## src/rtl/uart_tx_ctrl_pkg.sv

```systemverilog
// Shared UART definitions: FSM state encoding, frame constants and the
// baud divider calculation. Used by the transmitter and the baud generator,
// and intended to be shared with the receive path.
package uart_tx_ctrl_pkg;

    // Transmit FSM states (3-bit encoding shared with the receive path)
    typedef enum logic [2:0] {
        IDLE   = 3'd0,
        START  = 3'd1,
        DATA   = 3'd2,
        PARITY = 3'd3,
        STOP   = 3'd4
    } state_t;

    localparam int unsigned DATA_BITS = 8;
    localparam logic        START_LVL = 1'b0;
    localparam logic        STOP_LVL  = 1'b1;

    // Clocks per bit; integer truncation of CLK_FREQ/BAUD
    function automatic int unsigned calc_div(input int unsigned clk_freq,
                                             input int unsigned baud);
        return clk_freq / baud;
    endfunction

endpackage

```

## src/rtl/uart_baud_gen.sv

```systemverilog
// Free-running baud counter, 0..DIV-1.
//   clk   in  system clock
//   rst_n in  synchronous reset, active-low
//   clear in  restart the count at 0 on the next edge
//   tick  out high during the last clock (count DIV-1) of each bit period
module uart_baud_gen
    import uart_tx_ctrl_pkg::*;
#(
    parameter int unsigned CLK_FREQ = 50000000,
    parameter int unsigned BAUD     = 9600
) (
    input  logic clk,
    input  logic rst_n,
    input  logic clear,
    output logic tick
);

    localparam int unsigned DIV = calc_div(CLK_FREQ, BAUD);
    localparam int unsigned CW  = (DIV < 2) ? 1 : $clog2(DIV);

    generate
        if (DIV < 2) begin : g_bad_div
            $error("uart_baud_gen: CLK_FREQ/BAUD must be at least 2");
        end
    endgenerate

    logic [CW-1:0] cnt;

    always_ff @(posedge clk) begin
        if (!rst_n || clear) begin
            cnt <= '0;
        end else if (cnt == CW'(DIV - 1)) begin
            cnt <= '0;
        end else begin
            cnt <= cnt + CW'(1);
        end
    end

    assign tick = (cnt == CW'(DIV - 1));

endmodule

```

## src/rtl/uart_tx_ctrl.sv

```systemverilog
// RS232 UART transmitter: start bit, 8 data bits LSB first, optional parity,
// 1 or 2 stop bits. One byte accepted per valid/ready handshake.
//   clk      in      system clock
//   rst_n    in      synchronous reset, active-low
//   tx_data  in  [8] byte to send, sampled on an accepted handshake
//   tx_valid in      tx_data is valid
//   tx_ready out     can accept a byte (IDLE only)
//   rs232_tx out     registered serial line, idles high
//   tx_busy  out     frame in progress
//   tx_done  out     one-cycle pulse as the final stop bit completes
module uart_tx_ctrl
    import uart_tx_ctrl_pkg::*;
#(
    parameter int unsigned CLK_FREQ   = 50000000,
    parameter int unsigned BAUD       = 9600,
    parameter int unsigned PARITY_EN  = 0,
    parameter int unsigned PARITY_ODD = 0,
    parameter int unsigned STOP_BITS  = 1
) (
    input  logic       clk,
    input  logic       rst_n,
    input  logic [7:0] tx_data,
    input  logic       tx_valid,
    output logic       tx_ready,
    output logic       rs232_tx,
    output logic       tx_busy,
    output logic       tx_done
);

    localparam int unsigned DIV = calc_div(CLK_FREQ, BAUD);

    generate
        if (DIV < 2) begin : g_bad_div
            $error("uart_tx_ctrl: CLK_FREQ/BAUD must be at least 2");
        end
        if (STOP_BITS < 1 || STOP_BITS > 2) begin : g_bad_stop
            $error("uart_tx_ctrl: STOP_BITS must be 1 or 2");
        end
    endgenerate

    state_t     state;
    logic [7:0] shreg;
    logic [2:0] bit_idx;
    logic       parity_bit;
    logic       tick;
    logic       accept;

    assign accept = tx_valid & tx_ready;

    // Restarting the counter on acceptance gives the start bit a full DIV clks
    uart_baud_gen #(
        .CLK_FREQ (CLK_FREQ),
        .BAUD     (BAUD)
    ) u_baud (
        .clk   (clk),
        .rst_n (rst_n),
        .clear (accept),
        .tick  (tick)
    );

    // bit_idx counts data bits in DATA and stop bits in STOP
    always_ff @(posedge clk) begin
        if (!rst_n) begin
            state      <= IDLE;
            rs232_tx   <= STOP_LVL;
            tx_ready   <= 1'b1;
            tx_busy    <= 1'b0;
            tx_done    <= 1'b0;
            shreg      <= '0;
            bit_idx    <= '0;
            parity_bit <= 1'b0;
        end else begin
            tx_done <= 1'b0;
            case (state)
                IDLE: begin
                    if (accept) begin
                        shreg      <= tx_data;
                        parity_bit <= (^tx_data) ^ (PARITY_ODD != 0);
                        bit_idx    <= '0;
                        rs232_tx   <= START_LVL;
                        tx_ready   <= 1'b0;
                        tx_busy    <= 1'b1;
                        state      <= START;
                    end
                end
                START: begin
                    if (tick) begin
                        rs232_tx <= shreg[0];
                        shreg    <= shreg >> 1;
                        bit_idx  <= '0;
                        state    <= DATA;
                    end
                end
                DATA: begin
                    if (tick) begin
                        if (bit_idx == 3'(DATA_BITS - 1)) begin
                            bit_idx <= '0;
                            if (PARITY_EN != 0) begin
                                rs232_tx <= parity_bit;
                                state    <= PARITY;
                            end else begin
                                rs232_tx <= STOP_LVL;
                                state    <= STOP;
                            end
                        end else begin
                            rs232_tx <= shreg[0];
                            shreg    <= shreg >> 1;
                            bit_idx  <= bit_idx + 3'd1;
                        end
                    end
                end
                PARITY: begin
                    if (tick) begin
                        rs232_tx <= STOP_LVL;
                        bit_idx  <= '0;
                        state    <= STOP;
                    end
                end
                STOP: begin
                    if (tick) begin
                        if (bit_idx == 3'(STOP_BITS - 1)) begin
                            tx_done  <= 1'b1;
                            tx_ready <= 1'b1;
                            tx_busy  <= 1'b0;
                            state    <= IDLE;
                        end else begin
                            bit_idx <= bit_idx + 3'd1;
                        end
                    end
                end
                default: begin
                    rs232_tx <= STOP_LVL;
                    tx_ready <= 1'b1;
                    tx_busy  <= 1'b0;
                    state    <= IDLE;
                end
            endcase
        end
    end

endmodule
```

## config.mk

```make
export PLATFORM = ihp-sg13g2
export DESIGN_NAME = uart_tx_ctrl
export DESIGN_NICKNAME = d
export VERILOG_FILES = /design/src/rtl/uart_tx_ctrl_pkg.sv /design/src/rtl/uart_baud_gen.sv /design/src/rtl/uart_tx_ctrl.sv
export SDC_FILE = /design/constraint.sdc
export NUM_CORES = 1
export LEC_CHECK = 0
export BUFFER_PORTS_ARGS = -buffer_cell sg13g2_buf_2
export CAP_MARGIN = 10
export CORE_UTILIZATION = 50
export DETAILED_ROUTE_END_ITERATION = 10
export PLACE_DENSITY = 0.7
export REMOVE_ABC_BUFFERS = 1
export SLEW_MARGIN = 15
export SYNTH_ARGS = -nofsm -noshare
export SYNTH_HDL_FRONTEND = slang
export SYNTH_HIERARCHICAL = 1
export SYNTH_SLANG_ARGS = --single-unit
```

## constraint.sdc

```tcl
create_clock -name clk -period 2 [get_ports clk]
set_input_delay 0.4 -clock clk [delete_from_list [all_inputs] [get_ports clk]]
set_output_delay 0.4 -clock clk [all_outputs]
set_load 0.02 [all_outputs]
```

# Word level (Yosys, flattened, before mapping)
# Cells that the tools add are included.
# classes
bitwise	3
reduce_logical	15
n_eq_ne	16
add_sub_neg	2
n_mux	34
# ops
cell	n
two-way mux 3 bit	13
two-way mux 8 bit	4
one-hot mux 8 bit (3 select lines)	1
inequality test 2 bit, second input constant	8
one-hot mux 3 bit (5 select lines)	1
adder 13 x 1 -> 13 bit, second input constant	1
== test 13 bit, second input constant	1
one-hot mux 3 bit (4 select lines)	1
two-way mux 1 bit	11
AND reduction 5 bit	2
AND reduction 7 bit	1
== test 3 x 2 -> 1 bit, second input constant	2
== test 3 bit, second input constant	2
logical NOT 3 bit	2
one-hot mux 1 bit (3 select lines)	2
AND reduction 6 bit	1
one-hot mux 1 bit (5 select lines)	1
inequality test 2 x 1 -> 1 bit, second input constant	2
AND reduction 4 bit	1
nonzero test 4 bit	1
OR reduction 2 bit	2
adder 3 x 1 -> 3 bit, second input constant	1
== test 3 x 1 -> 1 bit, second input constant	1
AND reduction 3 bit	1
other kinds (6)	7
# word_totals
inputBits	11
register_bits	31

# Depth between registers and ports, before layout
# Gate-level depths: netlist (run 1).
# logic_depth
depth_word	4
mapped_depth	10
ltp_nobuf	8

# Hierarchy
# The synthesis (run 1) kept the hierarchy.
# modules_own_cells
module	seq_area_each_um2	cells_per_inst	instances	area_each_um2
uart_tx_ctrl	881.8	121	1	1921.3
uart_baud_gen	636.9	69	1	1172.1

# Least setup slack after synthesis (run 1)
# OpenSTA, ideal clock, no wires.
# synth_timing
path_kind	register to register
from	register u_baud.cnt[1]
to	register shreg[4]
t_arrival_ns	1.440
path_stages_with_launch	11
synth_period_minus_slack_ns	1.563
setup_ns	0.124
slack_ns	0.437
required_ns	1.876
n_path_buf	2
path_cell_list	dfrbpq_1 -> nand4_1 -> or4_1 -> nor2_1 -> buf_8 -> nand2_1 -> or3_1 -> a21oi_2 -> buf_8 -> o21ai_1 -> a21oi_1
# synth_via
elab_chain_cells	3
word_cells_on_any_way	4
cone_classes	eq/ne (3); reduce/logical (1)
# synth_rtl
item	line	text
start: declaration	uart_baud_gen.sv:27	logic [CW-1:0] cnt;
start signal: assignment	uart_baud_gen.sv:35	cnt <= cnt + CW'(1);
== test 13 bit *	uart_baud_gen.sv:39	assign tick = (cnt == CW'(DIV - 1));
net tick	uart_tx_ctrl.sv:45	logic tick;
inequality test 2 bit (no line)	--	
AND reduction 5 bit (no line) *	--	
end signal: assignment	uart_tx_ctrl.sv:77	shreg <= tx_data;
end signal: assignment	uart_tx_ctrl.sv:89	shreg <= shreg >> 1;
end signal: assignment	uart_tx_ctrl.sv:107	shreg <= shreg >> 1;
end: declaration	uart_tx_ctrl.sv:42	logic [7:0] shreg;
# The timed path passes the listed nets; every way through them passes the cells marked *.
# A chain may end at the register's enable or synchronous reset.

# Worst setup path after layout (run 1)
# layout_timing
from	register u_baud.cnt[1]
to	register shreg[7]
# Same word-level chain as after synthesis.

==> impl_metrics.json, run 1 <==
{
  "gr-usage-all-layers_pct": 5.37,
  "endpoint_kind": "register",
  "cts_root_buf": "buf_4",
  "finalCriticalPeriod_ps": 1620,
  "grt_setup_unrepaired": "false",
  "setup_violations": 0,
  "synth_ff_type": "dfrbpq_1",
  "crit_chain": "nand4_1 -> or4_1 -> nor2_1 -> nor2b_1 -> a22oi_1 -> a21oi_2 -> buf_1 -> nand3b_1 -> a21oi_1",
  "vias_per_cell": 5.32,
  "clk_pin_slew_ps": 40,
  "htreeDepth": 3,
  "syn_to_final_growth_pct": 12.4,
  "start_kind": "register",
  "portBuffers": 14,
  "power_per_cell_area_nw_per_um2": 370,
  "final_cell_mix": "31 x dfrbpq_1, 31 x tiehi, 24 x nor2_1, 21 x o21ai_1, 17 x a21oi_1",
  "tap_cells": 0,
  "antenna_found_initial": 0,
  "fillers": 337,
  "synth_area_sq_um": 3090,
  "ys_seq_area_share_pct": 49.1,
  "hold_class": "reg2reg",
  "yosysUniqueCellTypes": 32,
  "avgSynthCellArea_sq_um": 16.3,
  "grt_pass1_vias": 1368,
  "dpl.hpwl_um": 3210,
  "dieArea_sq_um": 12900,
  "cp_max_fo": 8,
  "fanout_violations": 0,
  "postCtsSetupBuffers": 0,
  "outcome": "finished, final reports clean",
  "gp_congestion": 0.456,
  "crit_required_ps": 2090,
  "maxCapViolCount": 0,
  "finalPower_mw": 1.29,
  "max_stage_delay_ps": 230,
  "leakagePower_nw": 163,
  "ys_ff_latch": 31,
  "cts_buffers": 9,
  "routedWlPerCell_um": 17.5,
  "finalHoldViolations": 0,
  "multi_input_area_sq_um": 1330,
  "drt_iter0_drc": 120,
  "drv_slew": 0,
  "core_area_sq_um": 5910,
  "chipWidth_um": 114,
  "slew-limit-headroom_pct": 89.2,
  "irDropWorstVdd_uv": 2670,
  "rows": 20,
  "cts.path.max_buffers": 2,
  "dr.pass1.iters": 4,
  "grt_max_degree": 9,
  "dr_wl_metal3_um": 1890,
  "wl_metal2_um": 2340,
  "cts_tree": "done",
  "worst-setup-path-type": "reg2reg",
  "die_h_um": 114,
  "antenna_cells": 0,
  "io_pins": 15,
  "drtAntennaViolNets": 0,
  "fin_tns_setup_ps": 0,
  "worst_pin_slew_ps": 270,
  "fin_nets": 257,
  "ctsHoldBuffers": 0,
  "postCtsResizedCells": 0,
  "synth_warnings": 4,
  "crit_path_top_delay_cell": "nor2_1",
  "seq_area_sq_um": 1520,
  "insertion_delay_ps": 210,
  "drcViolationCount": 0,
  "cts.sinks": 31,
  "grt_pass1_wl_um": 7390,
  "fin_crit_sh_pct": 81.0,
  "final_core_util_pct": 58.8,
  "arrival_ps": 1710,
  "fmax_mhz": 617,
  "drt-total-wl_um": 4300,
  "netlist_instances": 190,
  "skew_ps": 4.81,
  "drive_above_1_share_pct": 11.8,
  "grt_overflow": 0,
  "start_util_pct": 52.3,
  "num_vias": 1304,
  "wl_metal4_um": 70
}
report_power, final:
part           switching (mW)  total, mW  internal, mW
sequential             0.0119      0.881         0.869
clock                   0.142      0.308         0.166
combinational          0.0580     0.0992        0.0412
total                   0.212       1.29          1.08
synth_stat cells, drive strengths merged (6+ instances only):
library cell,number,share of area [%]
nor2b,6,1.8
nand2,11,2.6
nor2,26,6.3
o21ai,21,6.2
nor3,7,2.1
a21oi,19,5.9
dfrbpq,31,49
xnor2,12,5.6
inv,11,2.1
buf,8,5.2
nand2b,11,3.2
area by class of cell:
class / count / share of cell area, %
sequential: 31 / 43.7
multi-input combinational: 138 / 38.3
tie: 31 / 6.47
timing repair buffer: 24 / 5.74
clock buffer: 9 / 3.76
inverter: 11 / 1.88
clock inverter: 1 / 0.156
layer usage:
layer   global-route usage [%]  share of wire, %  vias up
Metal5                       0                 0        -
Metal1                       -                 -      745
Metal3                    9.05                44        7
Metal4                       0               1.6        0
Metal2                    12.8                54      552
final timing paths:
check | startpoint | endpoint | slack (ps) | cells past startpoint
worst max-delay path | u_baud/cnt[1] | shreg[7] | 380 | 9
worst min register to register | shreg[7] | shreg[7] | 300 | 2
worst max register to register | u_baud/cnt[1] | shreg[7] | 380 | 9
worst min-delay path | shreg[7] | shreg[7] | 300 | 2
worst max-delay path: cells and delay by family, from the launching register on:
kind,cells,cell delay [ps]
buffers and inverters,1,160
AOI/OAI and AO/OA,3,260
DFF,1,210
and+or+nand+nor,5,870
cell families (layout without fill, tap and decap cells):
| group | count (synthesis) | in the layout | synth area share, % |
|---|---|---|---|
| AO/OA/AOI/OAI | 45 | 45 | 14.0 |
| XOR/XNOR | 13 | 13 | 6.10 |
| buffers and inverters | 19 | 45 | 7.33 |
| flip-flops | 31 | 31 | 49.1 |
| multiplexers | 1 | 1 | 0.587 |
| other | 2 | 31 | 0.469 |
| AND/OR/NAND/NOR | 79 | 79 | 22.5 |
state kept, by name, summed over array words and instances (netlist names):
name,cells
tx_done,1
rs232_tx,1
tx_ready,1
state,3
u_baud/cnt,13
shreg,8
tx_busy,1
bit_idx,3
through the flow:
| stage | hold WS [ps] | worst slack (ps) | std cells | cell area, sq um |
|---|---|---|---|---|
| 2_1_floorplan | 274 | 279 | 211 | 3140 |
| 3_3_place_gp | 289 | 451 | 235 | 3340 |
| 3_5_place_dp | 291 | 419 | 235 | 3340 |
| 4_1_cts | 303 | 397 | 245 | 3480 |
| 5_1_grt | 315 | 174 | 245 | 3480 |
| 6_report | 300 | 380 | 245 | 3480 |
(Power assumes the default switching activity.)
==> inputs of run 2 (changes only) <==
- PLACE_DENSITY: 0.7 -> 0.73
- clock period: 2 -> 1.4 ns (I/O delays scaled with it)
==> impl_metrics.json, run 2 (synthesis results as in run 1) <==
{
  "routedWlPerCell_um": 18.0,
  "outcome": "finished, violations left",
  "drive_above_1_share_pct": 15.9,
  "irDropWorstVdd_uv": 2890,
  "drv_slew": 0,
  "drcViolationCount": 0,
  "worst-setup-path-type": "reg2reg",
  "worst_pin_slew_ps": 299,
  "place_area_sq_um": 3490,
  "largest_reg_flops": 13,
  "dieArea_sq_um": 12900,
  "portBuffers": 14,
  "grt_pass1_vias": 1350,
  "drtAntennaViolNets": 0,
  "finalPower_mw": 1.88,
  "top_register": "u_baud/cnt",
  "vias_per_cell": 5.21,
  "crit_required_ps": 1490,
  "die_h_um": 114,
  "clk_pin_slew_ps": 40,
  "slew-limit-headroom_pct": 88.1,
  "hold_class": "in2reg",
  "cts_tree": "done",
  "skew_ps": 4.84,
  "drt-total-wl_um": 4990,
  "cts.path.max_buffers": 2,
  "syn_to_final_growth_pct": 24.1,
  "failed_checks": "negative setup slack",
  "cts_buffers": 9,
  "endpoint_kind": "register",
  "finalCriticalPeriod_ps": 1420,
  "drt_iter0_drc": 70,
  "start_kind": "register",
  "grt_overflow": 0,
  "dpl.hpwl_um": 3580,
  "fmax_mhz": 703,
  "fillers": 322,
  "finalHoldViolations": 0,
  "insertion_delay_ps": 220,
  "htreeDepth": 3,
  "fin_nets": 289,
  "top_regs": "u_baud/cnt: 13 flops, shreg: 8 flops",
  "tap_cells": 0,
  "cts_root_buf": "buf_4",
  "setup_violations": 7,
  "fin_area_sq_um": 3840,
  "num_vias": 1444,
  "ctsHoldBuffers": 0,
  "placedCellCount": 252,
  "grt_max_degree": 9,
  "final_cell_mix": "35 x buf_1, 31 x tiehi, 30 x dfrbpq_1, 23 x nor2_1, 21 x o21ai_1",
  "layout_commonest_cell": "buf_1",
  "hold_ws_ps": 256,
  "grt_pass1_wl_um": 7930,
  "instances_no_fill": 277,
  "fin_ws_ps": -22.7,
  "chipWidth_um": 114,
  "cts.sinks": 31,
  "gr-usage-all-layers_pct": 5.76,
  "gp_congestion": 0.459,
  "start_util_pct": 52.3,
  "maxCapViolCount": 0,
  "rows": 20,
  "leakagePower_nw": 144,
  "arrival_ps": 1510,
  "antenna_found_initial": 0,
  "pre_cts_ws_ps": -74.6,
  "grt_setup_unrepaired": "true",
  "dr.pass1.iters": 4,
  "antenna_cells": 0,
  "core_area_sq_um": 5910,
  "io_pins": 15,
  "power_per_cell_area_nw_per_um2": 489,
  "fanout_violations": 0,
  "cp_max_fo": 8,
  "fin_crit_sh_pct": 102
}
==> run 2: cell types whose count changed in the layout (fill, tap and decap cells not counted), sizes merged <==
cell,previous run,this run
buf,33,65
==> run 2: timing repair <==
action,in CTS,in global routing
setup buffers,7,8
pin swaps,1,3
gates resized for setup,3,10
endpoints found under the setup margin,11,11
==> run 2: final cells by class <==
cell class / instances / area (sq um) / share of cell area [%]
Clock inverter: 1 / 5.44 / 0.142
Tie cell: 31 / 225 / 5.86
Inverter: 11 / 65.3 / 1.70
Clock buffer: 9 / 131 / 3.40
Sequential cell: 31 / 1520 / 39.6
Timing Repair Buffer: 56 / 510 / 13.3
Multi-Input combinational cell: 138 / 1380 / 36.0
==> run 2: worst max-delay path: stages (launching register included) <==
cell and delay [ps]:
dfrbpq_2 190, nand4_1 140, or4_1 200, nor2_2 100, nor2b_2 150, a22oi_1 100
a21oi_2 100, buf_8 110, buf_16 70, o21ai_1 60, a21oi_1 80
==> run 2: layer usage <==
metal | global-route usage [%] | up-vias | routed length [um]
Metal1 | - | 810 | -
Metal2 | 16.7 | 609 | 3120
Metal3 | 7.48 | 25 | 1760
Metal4 | 0 | 0 | 115
Metal5 | 0 | - | 0
==> run 2: worst paths after layout <==
kind	startpoint	endpoint	slack, ps	depth (start not counted)
worst min register to register	shreg[7]	shreg[7]	320	2
worst max register to register	u_baud/cnt[0]	shreg[3]	-20	10
worst max-delay path	u_baud/cnt[0]	shreg[3]	-20	10
worst min-delay path	rst_n	tx_ready	260	2
==> run 2: power breakdown <==
part / internal (mW) / switching [mW]
clock network: 0.236 / 0.203
registers: 1.24 / 0.0157
logic: 0.0864 / 0.0951
total: 1.57 / 0.313
==> run 2: stage by stage <==
step | util, % | setup TNS [ps]
2_1_floorplan | - | -2730
3_3_place_gp | 58.9 | -216
3_5_place_dp | 58.9 | -512
4_1_cts | 62.4 | -59.9
5_1_grt | 64.9 | -1360
6_report | 64.9 | -102
==> inputs of run 3 (changes only) <==
- ABC_AREA: default -> 1
- CELL_PAD_IN_SITES_DETAIL_PLACEMENT: default -> 1
- CELL_PAD_IN_SITES_GLOBAL_PLACEMENT: default -> 1
- CORE_UTILIZATION: 50 -> 42
- PLACE_DENSITY: 0.73 -> 0.83
==> impl_metrics.json, run 3 <==
{
  "hold_class": "in2reg",
  "netlist_instances": 215,
  "arrival_ps": 1490,
  "rr_worst_depth": 11,
  "cp_max_fo": 4,
  "yosys.area.top_type_share_pct": 49.2,
  "rr_endpoint": "shreg[5]",
  "grt_max_degree": 9,
  "irDropWorstVdd_uv": 9150,
  "drv_slew": 0,
  "setup_violations": 0,
  "chipWidth_um": 121,
  "fin_nets": 293,
  "gr-usage-all-layers_pct": 5.46,
  "num_vias": 1453,
  "crit_family": "simple AND/OR/NAND/NOR gates",
  "grt_setup_unrepaired": "true",
  "r2r-start": "u_baud/cnt[0]",
  "cts_tree": "done",
  "crit_buf_inv": 3,
  "start_kind": "register",
  "synth_area_sq_um": 3090,
  "largest_reg_flops": 13,
  "hp-start": "rst_n",
  "seq_area_sq_um": 1520,
  "finalPower_mw": 3.16,
  "fmax_mhz": 721,
  "maxCapViolCount": 0,
  "insertion_delay_ps": 220,
  "synth_ff_type": "dfrbpq_1",
  "fin_crit_sh_pct": 99.0,
  "gp_congestion": 0.468,
  "die_h_um": 121,
  "top_regs": "u_baud/cnt: 13 flops, shreg: 8 flops",
  "antenna_cells": 0,
  "vias_per_cell": 5.17,
  "core_area_sq_um": 7110,
  "hold_path_depth": 2,
  "slew-limit-headroom_pct": 91.4,
  "layout_commonest_cell": "nand2_1",
  "crit_path_top_delay_cell": "dfrbpq_1",
  "routedWlPerCell_um": 18.6,
  "cts_buffers": 9,
  "crit_chain": "nand3_1 -> inv_2 -> nand4_1 -> nor4_2 -> inv_2 -> nand2_2 -> nand2_2 -> nor3_2 -> buf_2 -> o21ai_1 -> nor2b_1",
  "fillers": 534,
  "leakagePower_nw": 196,
  "cts_root_buf": "buf_4",
  "drive_above_1_share_pct": 18.9,
  "fanout_violations": 0,
  "io_pins": 15,
  "start_util_pct": 43.5,
  "ctsHoldBuffers": 0,
  "cts.path.max_buffers": 2,
  "grt_overflow": 0,
  "cts.sinks": 31,
  "crit_required_ps": 1500,
  "drt-total-wl_um": 5220,
  "rows": 22,
  "hold_path_end": "tx_ready",
  "top_register": "u_baud/cnt",
  "dpl.hpwl_um": 3960,
  "skew_ps": 3.43,
  "yosysTopAreaCell": "dfrbpq_1",
  "drcViolationCount": 0,
  "finalCriticalPeriod_ps": 1390,
  "synth_common_cells": "42 x nand2_1, 31 x dfrbpq_1, 27 x nor2_1, 17 x inv_1, 17 x nor2b_1",
  "drt_iter0_drc": 56,
  "max_stage_delay_ps": 190,
  "tap_cells": 0,
  "grt_pass1_wl_um": 8830,
  "portBuffers": 14,
  "synth.area.top_cells": "dfrbpq_1 49%, nand2_1 9.9%, nor2_1 6.3%, nor2b_1 5.0%, nand3_1 4.4%",
  "final_cell_mix": "38 x nand2_1, 31 x tiehi, 30 x dfrbpq_1, 27 x nor2_1",
  "multi_input_area_sq_um": 1400,
  "htreeDepth": 3,
  "ys_ff_latch": 31,
  "yosysUniqueCellTypes": 25,
  "antenna_found_initial": 0,
  "synth_warnings": 4,
  "drtAntennaViolNets": 0,
  "dieArea_sq_um": 14600,
  "worst-setup-path-type": "reg2reg",
  "endpoint_kind": "register",
  "power_per_cell_area_nw_per_um2": 859,
  "ys_seq_area_share_pct": 49.2,
  "outcome": "finished, final reports clean",
  "grt_pass1_vias": 1632,
  "dr.pass1.iters": 4,
  "final_core_util_pct": 51.8,
  "pre_cts_ws_ps": -57.1,
  "fin_ws_ps": 13.6,
  "avgSynthCellArea_sq_um": 14.4,
  "finalHoldViolations": 0,
  "rrSetupSlack_ps": 10,
  "worst_pin_slew_ps": 215,
  "yosys.cell_count.top_type": "nand2_1",
  "clk_pin_slew_ps": 40,
  "syn_to_final_growth_pct": 19.2
}
-- run 3: timing repair --
action	4_1_cts	5_1_grt
gates cloned	0	0
setup buffers	0	3
resized for setup	2	12
setup endpoints to repair	11	20
pin swaps	0	5
-- run 3: per-layer routing --
| metal | vias up | wire, um | global-route usage, % |
|---|---|---|---|
| Metal5 | - | 0 | 0 |
| Metal4 | 0 | 52 | 0 |
| Metal3 | 7 | 2310 | 8.97 |
| Metal2 | 630 | 2860 | 13.4 |
| Metal1 | 816 | - | - |
-- run 3: cell type report --
| type | instances | share of cell area [%] |
|---|---|---|
| sequential | 31 | 41.3 |
| multi-input combinational | 158 | 38.0 |
| tie | 31 | 6.11 |
| timing repair buffer | 31 | 7.39 |
| inverter | 20 | 3.50 |
| clock buffer | 9 | 3.55 |
| clock inverter | 1 | 0.148 |
-- run 3: where the power goes --
group	internal (mW)	switching (mW)
clock	0.236	0.205
combinational	0.501	0.627
sequential	1.49	0.104
total	2.23	0.935
-- run 3: worst max path at each step --
stage	start	to	slack, ps	cells after the start
after global routing	u_baud/cnt[0]	shreg[0]	-130	11
final	u_baud/cnt[0]	shreg[5]	10	11
after global placement	u_baud/cnt[1]	bit_idx[2]	20	10
after detailed placement	u_baud/cnt[1]	bit_idx[2]	-60	10
after CTS	u_baud/cnt[1]	shreg[4]	5	11
after floorplan	u_baud/cnt[1]	shreg[0]	-170	10
-- run 3: cell families (layout without fill, tap and decap cells) --
| group | Yosys count | count (layout) | share of synthesized area, % |
|---|---|---|---|
| AO/OA/AOI/OAI | 26 | 26 | 7.81 |
| buffers and inverters | 24 | 61 | 6.05 |
| flip-flops | 31 | 31 | 49.2 |
| other | 2 | 31 | 0.470 |
| AND/OR/NAND/NOR | 132 | 132 | 36.5 |
-- run 3: stage by stage --
stage | instance area [sq um] | std cells | hold WS [ps] | setup TNS (ps)
after global placement | 3470 | 268 | 288 | 0
after global routing | 3680 | 281 | 228 | -856
after detailed placement | 3470 | 268 | 291 | -176
final | 3680 | 281 | 237 | 0
after CTS | 3620 | 278 | 230 | 0
after floorplan | 3240 | 240 | 259 | -1370
